$ cat config.mk
export PLATFORM = asap7
export DESIGN_NAME = mem_access_unit_flat
export DESIGN_NICKNAME = d
export VERILOG_FILES = /design/src/rtl/mem_access_unit_if.sv /design/src/rtl/mem_access_unit.sv /design/src/flat_wrapper.sv
export SDC_FILE = /design/constraint.sdc
export NUM_CORES = 1
export LEC_CHECK = 0
export ABC_CLOCK_PERIOD_IN_PS = 520
export BUFFER_PORTS_ARGS = -buffer_cell BUFx2_ASAP7_75t_R
export CAP_MARGIN = 20
export CORE_MARGIN = 0.5
export CORE_UTILIZATION = 25
export CORNER = TC
export DETAILED_ROUTE_END_ITERATION = 7
export PLACE_DENSITY = 0.46
export SYNTH_ARGS = -nofsm -noshare
export SYNTH_HDL_FRONTEND = slang
export SYNTH_SLANG_ARGS = --single-unit
$ cat constraint.sdc
# times in ps, capacitances in fF
create_clock -name clk -period 520 [get_ports clk]
set_clock_uncertainty 10 [all_clocks]
set_input_delay 104 -clock clk [delete_from_list [all_inputs] [get_ports clk]]
set_output_delay 104 -clock clk [all_outputs]
set_load 5 [all_outputs]
$ cat src/rtl/mem_access_unit_if.sv
// Data-memory request/acknowledge port between the load/store unit and memory.
interface mem_access_unit_if #(
  parameter int unsigned DataWidth = 32,
  parameter int unsigned AddrWidth = 32
) ();
  localparam int unsigned StrbWidth = DataWidth / 8;

  logic                 dmem_req;
  logic                 dmem_we;
  logic [AddrWidth-1:0] dmem_addr;
  logic [DataWidth-1:0] dmem_wdata;
  logic [StrbWidth-1:0] dmem_wstrb;
  logic                 dmem_ack;
  logic [DataWidth-1:0] dmem_rdata;

  modport master (
    output dmem_req,
    output dmem_we,
    output dmem_addr,
    output dmem_wdata,
    output dmem_wstrb,
    input  dmem_ack,
    input  dmem_rdata
  );

  modport slave (
    input  dmem_req,
    input  dmem_we,
    input  dmem_addr,
    input  dmem_wdata,
    input  dmem_wstrb,
    output dmem_ack,
    output dmem_rdata
  );
endinterface

$ cat src/rtl/mem_access_unit.sv
// Memory-stage load/store unit: one req/ack transaction per access, formats
// store lanes, extracts and extends load data, stalls while a request is open.
module mem_access_unit #(
  parameter int unsigned DataWidth = 32,
  parameter int unsigned AddrWidth = 32
) (
  input  logic                 clk,
  input  logic                 rst_n,
  input  logic                 exec_valid,
  input  logic                 mem_read,
  input  logic                 mem_write,
  input  logic [2:0]           funct3,
  input  logic [AddrWidth-1:0] addr,
  input  logic [DataWidth-1:0] store_data,
  output logic                 stall,
  mem_access_unit_if.master    dmem,
  output logic [DataWidth-1:0] data_mem_out,
  output logic                 load_valid,
  output logic                 misaligned
);

  localparam int unsigned StrbWidth = DataWidth / 8;

  typedef enum logic {
    IDLE = 1'b0,
    REQ  = 1'b1
  } state_e;

  state_e               state_q, state_d;
  logic                 req_q, req_d;
  logic                 we_q, we_d;
  logic [AddrWidth-1:0] addr_q, addr_d;
  logic [DataWidth-1:0] wdata_q, wdata_d;
  logic [StrbWidth-1:0] wstrb_q, wstrb_d;
  logic                 is_load_q, is_load_d;
  logic [2:0]           funct3_q, funct3_d;
  logic [1:0]           lane_q, lane_d;
  logic [DataWidth-1:0] data_q, data_d;
  logic                 load_valid_q, load_valid_d;
  logic                 misaligned_q, misaligned_d;
  logic                 stall_c;

  logic                 op_present;
  logic                 op_store;
  logic                 op_legal;
  logic                 op_aligned;
  logic [DataWidth-1:0] fmt_wdata;
  logic [StrbWidth-1:0] fmt_wstrb;
  logic [DataWidth-1:0] load_shifted;
  logic [DataWidth-1:0] load_ext;

  // Decode the op offered by execute: legality, alignment and store lane format.
  always_comb begin
    op_present = exec_valid & (mem_read | mem_write);
    op_store   = mem_write;
    op_legal   = 1'b0;
    op_aligned = 1'b0;
    fmt_wdata  = store_data;
    fmt_wstrb  = '0;
    case (funct3)
      3'b000: begin
        op_legal   = 1'b1;
        op_aligned = 1'b1;
        fmt_wdata  = {StrbWidth{store_data[7:0]}};
        fmt_wstrb  = StrbWidth'(1) << addr[1:0];
      end
      3'b001: begin
        op_legal   = 1'b1;
        op_aligned = ~addr[0];
        fmt_wdata  = {(StrbWidth / 2){store_data[15:0]}};
        fmt_wstrb  = addr[1] ? StrbWidth'(4'b1100) : StrbWidth'(4'b0011);
      end
      3'b010: begin
        op_legal   = 1'b1;
        op_aligned = (addr[1:0] == 2'b00);
        fmt_wdata  = store_data;
        fmt_wstrb  = '1;
      end
      3'b100: begin
        op_legal   = ~op_store;
        op_aligned = 1'b1;
      end
      3'b101: begin
        op_legal   = ~op_store;
        op_aligned = ~addr[0];
      end
      default: begin
        op_legal = 1'b0;
      end
    endcase
  end

  // Align the returned word to the addressed lane and extend to full width.
  always_comb begin
    load_shifted = dmem.dmem_rdata >> {lane_q, 3'b000};
    case (funct3_q)
      3'b000:  load_ext = {{(DataWidth - 8){load_shifted[7]}}, load_shifted[7:0]};
      3'b001:  load_ext = {{(DataWidth - 16){load_shifted[15]}}, load_shifted[15:0]};
      3'b100:  load_ext = DataWidth'(load_shifted[7:0]);
      3'b101:  load_ext = DataWidth'(load_shifted[15:0]);
      default: load_ext = load_shifted;
    endcase
  end

  // Next-state and output logic for the IDLE/REQ transaction sequencer.
  always_comb begin
    state_d      = state_q;
    req_d        = req_q;
    we_d         = we_q;
    addr_d       = addr_q;
    wdata_d      = wdata_q;
    wstrb_d      = wstrb_q;
    is_load_d    = is_load_q;
    funct3_d     = funct3_q;
    lane_d       = lane_q;
    data_d       = data_q;
    load_valid_d = 1'b0;
    misaligned_d = 1'b0;
    stall_c      = 1'b0;
    case (state_q)
      IDLE: begin
        if (op_present && op_legal) begin
          if (op_aligned) begin
            stall_c   = 1'b1;
            state_d   = REQ;
            req_d     = 1'b1;
            we_d      = op_store;
            addr_d    = {addr[AddrWidth-1:2], 2'b00};
            wdata_d   = fmt_wdata;
            wstrb_d   = op_store ? fmt_wstrb : '0;
            is_load_d = ~op_store;
            funct3_d  = funct3;
            lane_d    = addr[1:0];
          end else begin
            misaligned_d = 1'b1;
          end
        end
      end
      REQ: begin
        stall_c = ~dmem.dmem_ack;
        if (dmem.dmem_ack) begin
          state_d = IDLE;
          req_d   = 1'b0;
          if (is_load_q) begin
            data_d       = load_ext;
            load_valid_d = 1'b1;
          end
        end
      end
      default: begin
        state_d = IDLE;
      end
    endcase
  end

  // State and output registers with synchronous active-low reset.
  always_ff @(posedge clk) begin
    if (!rst_n) begin
      state_q      <= IDLE;
      req_q        <= 1'b0;
      we_q         <= 1'b0;
      addr_q       <= '0;
      wdata_q      <= '0;
      wstrb_q      <= '0;
      is_load_q    <= 1'b0;
      funct3_q     <= 3'b000;
      lane_q       <= 2'b00;
      data_q       <= '0;
      load_valid_q <= 1'b0;
      misaligned_q <= 1'b0;
    end else begin
      state_q      <= state_d;
      req_q        <= req_d;
      we_q         <= we_d;
      addr_q       <= addr_d;
      wdata_q      <= wdata_d;
      wstrb_q      <= wstrb_d;
      is_load_q    <= is_load_d;
      funct3_q     <= funct3_d;
      lane_q       <= lane_d;
      data_q       <= data_d;
      load_valid_q <= load_valid_d;
      misaligned_q <= misaligned_d;
    end
  end

  // Stall is suppressed while reset is asserted so upstream never freezes in reset.
  assign stall           = rst_n & stall_c;
  assign dmem.dmem_req   = req_q;
  assign dmem.dmem_we    = we_q;
  assign dmem.dmem_addr  = addr_q;
  assign dmem.dmem_wdata = wdata_q;
  assign dmem.dmem_wstrb = wstrb_q;
  assign data_mem_out    = data_q;
  assign load_valid      = load_valid_q;
  assign misaligned      = misaligned_q;

endmodule

$ cat src/flat_wrapper.sv
// flat-port wrapper written by rule: the top's interface ports become plain ports
module mem_access_unit_flat 
#(
  parameter int unsigned DataWidth = 32,
  parameter int unsigned AddrWidth = 32
)
  (clk, rst_n, exec_valid, mem_read, mem_write, funct3, addr, store_data, stall, data_mem_out, load_valid, misaligned, dmem_dmem_req, dmem_dmem_we, dmem_dmem_addr, dmem_dmem_wdata, dmem_dmem_wstrb, dmem_dmem_ack, dmem_dmem_rdata);
  mem_access_unit_if #(.DataWidth(DataWidth), .AddrWidth(AddrWidth)) dmem_i ();
  input  logic clk;
  input  logic rst_n;
  input  logic exec_valid;
  input  logic mem_read;
  input  logic mem_write;
  input  logic [2:0] funct3;
  input  logic [AddrWidth-1:0] addr;
  input  logic [DataWidth-1:0] store_data;
  output logic stall;
  output logic [DataWidth-1:0] data_mem_out;
  output logic load_valid;
  output logic misaligned;
  output wire logic [$bits(dmem_i.dmem_req)-1:0] dmem_dmem_req;
  output wire logic [$bits(dmem_i.dmem_we)-1:0] dmem_dmem_we;
  output wire logic [$bits(dmem_i.dmem_addr)-1:0] dmem_dmem_addr;
  output wire logic [$bits(dmem_i.dmem_wdata)-1:0] dmem_dmem_wdata;
  output wire logic [$bits(dmem_i.dmem_wstrb)-1:0] dmem_dmem_wstrb;
  input wire logic [$bits(dmem_i.dmem_ack)-1:0] dmem_dmem_ack;
  input wire logic [$bits(dmem_i.dmem_rdata)-1:0] dmem_dmem_rdata;
  assign dmem_dmem_req = dmem_i.dmem_req;
  assign dmem_dmem_we = dmem_i.dmem_we;
  assign dmem_dmem_addr = dmem_i.dmem_addr;
  assign dmem_dmem_wdata = dmem_i.dmem_wdata;
  assign dmem_dmem_wstrb = dmem_i.dmem_wstrb;
  assign dmem_i.dmem_ack = dmem_dmem_ack;
  assign dmem_i.dmem_rdata = dmem_dmem_rdata;
  mem_access_unit #(.DataWidth(DataWidth), .AddrWidth(AddrWidth)) u_core (.clk(clk), .rst_n(rst_n), .exec_valid(exec_valid), .mem_read(mem_read), .mem_write(mem_write), .funct3(funct3), .addr(addr), .store_data(store_data), .stall(stall), .dmem(dmem_i), .data_mem_out(data_mem_out), .load_valid(load_valid), .misaligned(misaligned));
endmodule
Word-level counts from Yosys, hierarchy flattened
Index checks and enable logic that the tools add are counted.
Widths: inputs -> output; s select.
{"block": "totals", "regBits": 109, "latchBits": 0, "mem_bits_rw": 0, "mem_bits_ro": 0, "inputBits": 105, "out_inout_bits": 105, "elab_cells": 64, "n_memories": 0}
{"block": "classes", "add_sub_neg": 0, "mul": 0, "div": 0, "n_lt_le_gt_ge": 0, "n_eq_ne": 10, "shifts": 2, "mux": 18, "bitwise_logic": 9, "reduce_logical": 13}
{"op": "$pmux 32 s4", "count": 1}
{"op": "$pmux 32 s2", "count": 1}
{"op": "$shr 32x5->32", "count": 1}
{"op": "$eq 3x3->1 const B", "count": 4}
{"op": "$pmux 4 s3", "count": 1}
{"op": "$reduce_and 3->1", "count": 4}
{"op": "$mux 1", "count": 8}
{"op": "$mux 4", "count": 2}
{"op": "$pmux 1 s2", "count": 4}
{"op": "$eq 3x1->1 const B", "count": 2}
{"op": "$logic_not 3->1", "count": 2}
{"op": "$not 1->1", "count": 6}
{"op": "$reduce_or 2->1", "count": 3}
{"op": "$reduce_or 3->1", "count": 2}
{"op": "$ne 2x1->1 const B", "count": 2}
{"op": "$shl 1x2->4 const A", "count": 1}
{"op": "$eq 3x2->1 const B", "count": 1}
{"op": "$pmux 1 s3", "count": 1}
{"op": "$and 1x1->1", "count": 2}
{"op": "$logic_not 2->1", "count": 1}
{"op": "$ne 2x2->1 const B", "count": 1}
{"op": "$logic_and 1x1->1", "count": 1}
{"op": "$or 1x1->1", "count": 1}

Depth between registers and ports, before layout
{"block": "logic_depth", "word_depth": 7, "ltp_mapped": 8, "depth_no_buf": 5}

Worst setup path after synthesis
OpenSTA, ideal clock, no wires.
{"block": "synth_timing", "path_kind": "input to output", "from": "input funct3[2]", "to": "output stall", "arrival_ps": 292.2, "t_required_ps": 406.0, "setup_slack_ps": 113.8, "path_stages": 6, "n_path_buf": 2, "path_cell_list": "BUFx4f -> OR4x1 -> NAND2x2 -> AND2x2 -> BUFx2 -> OA21x2"}
{"block": "synth_via", "elab_chain_cells": 7}
{"item": "start, declared", "line_no": "flat_wrapper.sv:14", "text": "input logic [2:0] funct3;"}
{"item": "$eq 3x3->1 (tied with other cells)", "line_no": "mem_access_unit.sv:60", "text": "case (funct3)"}
{"item": "$reduce_or 2->1 (no source line) or $reduce_or 3->1 (tied branches)"}
{"item": "$pmux 1 s3 or $pmux 1 s2 (tied branches)", "line_no": "mem_access_unit.sv:60"}
{"item": "$mux 1 or $logic_and 1x1->1 (tied branches)", "line_no": "mem_access_unit.sv:123, mem_access_unit.sv:122"}
{"item": "$mux 1 (*)", "line_no": "mem_access_unit.sv:122", "text": "if (op_present && op_legal) begin"}
{"item": "$pmux 1 s2 (*)", "line_no": "mem_access_unit.sv:120", "text": "case (state_q)"}
{"item": "$and 1x1->1 (*)", "line_no": "mem_access_unit.sv:188", "text": "assign stall = rst_n & stall_c;"}
{"item": "end, declared", "line_no": "flat_wrapper.sv:17", "text": "output logic stall;"}
Every way passes the cells marked *; elsewhere a longest branch is shown, timed or not.

Worst setup path in the final report
{"block": "layout_timing", "from": "input funct3[0]", "to": "output stall"}
Same word-level chain as after synthesis.

==> qor.yml <==
grt_pass1_wl_mm: 3.32
coreArea_um2: 318
drc: 0
synth-seq-area-share_pct: 39.8
hold_start: "addr[28]"
fp.dieH_um: 18.9
max_stage_delay_ps: 52
finalPower_w: 0.000524
cts_setup_buffers: 0
clock-sinks: 109
rr_worst_depth: 5
crit_buf_inv: 2
stdcell_count: 984
ctsHoldBuffers: 0
wl_m4_um: 264
layout.nets: 952
path_max_fanout: 18
critPathLaunchType: "primary input"
synth.distinct_cells: 24
yosysWarnings: 1
peakVddDrop_mv: 1.40
final_area_um2: 97.7
first_iter_violations: 126
r2r-start: "u_core.lane_q[0]"
max_freq_mhz: 2450
grt_pass1_vias: 6051
finalWeightedCongestion: 0.537
required_ps: 406
maxSlewHeadroom_pct: 31.0
grt_max_degree: 70
powerDensity_mw_per_mm2: 5360
dr.pass1.iters: 3
criticalPathCategory: "in -> out"
hold_violations: 0
worstPathArrival_ps: 294
initial_core_util_pct: 25.2
syn_area_um2: 79.9
r2r-end: "u_core.data_mem_out[24]"
status: "complete, no violations"
avgSynthCellArea_um2: 0.118
synthArstFlopShare_pct: 0
wl_mm: 2.23
path_delay_family: "simple AND/OR/NAND/NOR gates"
dpl_cell_area_um2: 95.3
m2Wirelength_um: 941
cts_resized: 0
synth_ff_type: "DFFHQNx1"
numCtsBuffers: 9
ios: 210
cpMaxStageDelayCell: "OR4x1"
worst_pin_slew_ps: 221
wl_per_cell_um: 2.27
dp_hpwl_mm: 1.55
place_inst: 968
vias: 6561
period_needed_ps: 408
h-tree-depth: 3
drtAntennaViolNets: 0
drv_cap: 0
synth_top_area_cell: "DFFHQNx1"
fin_ws_ps: 112
synth-seq-cells: 109
reg2reg_slack_ps: 165
hold_class: "in -> reg"
synth_common_cells: "AO21x1, INVx1, DFFHQNx1, OA211x2"
port_buffers: 207
cp_cell_sequence: "BUFx2 -> OR4x1 -> NAND2x2 -> AND2x2 -> OA21x2 -> BUFx2"
area_growth_pct: 22.4
n_antenna_cell: 0
grt_overflow: 0
track_usage_pct: 7.46
die_w_um: 18.9
synthDominantCellAreaShare_pct: 39.8
clk_pin_slew_worst_paths_ps: 36
via_per_inst: 6.67
end_kind: "output pin"
clockBufferDepth: 2
finalSetupViolations: 0
drv_slew: 0
dp_slack_ps: 113
yosysMostFrequentCell: "AO21x1"
clock_latency_ps: 69
clockRootBuffer: "BUFx4"
fin_crit_sh_pct: 78.4
rsz0062_at_grt: "false"
synthesis.instances: 677
crit_top_cell: "BUFx2"
rows: 66
cts_tree: "built"
dieArea_um2: 356
leakagePower_nw: 96.0
finalSetupTns_ps: 0
min_path_cells: 2
hold_end: "u_core.dmem.dmem_addr[28]"
drive_above_1_share_pct: 49.6
wl_m3_um: 966
yosys-top-cells-area: "DFFHQNx1, AO21x1, OA211x2, OA21x2, INVx1"
crit_start: "funct3[0]"
-- routing by layer --
layer / part of all wire [%] / track usage, % / vias up
M2: 42 / 17.2 / 3455
M5: 2.6 / 1.83 / 0
M3: 43 / 13.2 / 403
M7: 0 / 0 / -
M1: - / - / 2615
M4: 12 / 4.57 / 88
M6: 0 / 0 / 0
-- report_power, final --
part / total [W] / switching (W) / internal (W)
combinational: 0.000106 / 0.0000573 / 0.0000488
clock: 0.000157 / 0.0000919 / 0.0000655
sequential: 0.000261 / 0.00000307 / 0.000258
-- area by class of cell --
cell class | count | area [µm²]
Fill cell | 1592 | 220
Multi-Input combinational cell | 390 | 38.4
Sequential cell | 109 | 31.8
Timing Repair Buffer | 216 | 15.9
Inverter | 119 | 5.22
Tap cell | 132 | 3.85
Clock buffer | 12 | 1.63
Clock inverter | 4 | 0.816
Tie cell | 2 | 0.0875
-- how the worst max path moves through the flow --
stage | endpoint | cells past startpoint
global route | stall | 6
CTS | stall | 6
global placement | stall | 6
detailed placement | stall | 6
finish | stall | 6
floorplan | stall | 6
-- sequential cells by signal (all words and copies together), names as in the netlist --
| register | count |
|---|---|
| u_core.funct3_q | 3 |
| u_core.load_valid | 1 |
| u_core.dmem.dmem_we | 1 |
| u_core.dmem.dmem_wdata | 32 |
| u_core.dmem.dmem_wstrb | 4 |
| u_core.data_mem_out | 32 |
| u_core.misaligned | 1 |
| u_core.dmem.dmem_addr | 30 |
| u_core.lane_q | 2 |
| u_core.state_q | 1 |
| u_core.is_load_q | 1 |
| u_core.dmem.dmem_req | 1 |
-- per-stage QoR --
step                      hold WS, ps  util, %
after floorplan                  70.1        -
after global placement           65.6     30.0
after detailed placement         65.7     30.0
after CTS                        46.0     30.8
after global routing             41.1     30.8
final                            49.0     30.8
-- cells in the final DEF, fill, tap and decap left out, drive strengths merged, types with 10 or more instances in the layout --
cell    Yosys  final
INV       119    121
OA211      88     88
OR3        10     10
NAND2      14     14
NOR2       11     11
BUF        58    228
OA21       51     51
AND3       23     23
AO21      122    122
DFFHQN    109    109
AND2       46     46
-- kinds of logic (layout without fill, tap and decap cells) --
kind of cell	after synthesis	count (layout)	share of synthesized area, %
compound gates	279	279	35.7
buf+inv	177	351	12.1
flops	109	109	39.8
other cells	1	2	0.0548
simple gates	111	111	12.4
Note: power is estimated with default switching activity, not from simulation.
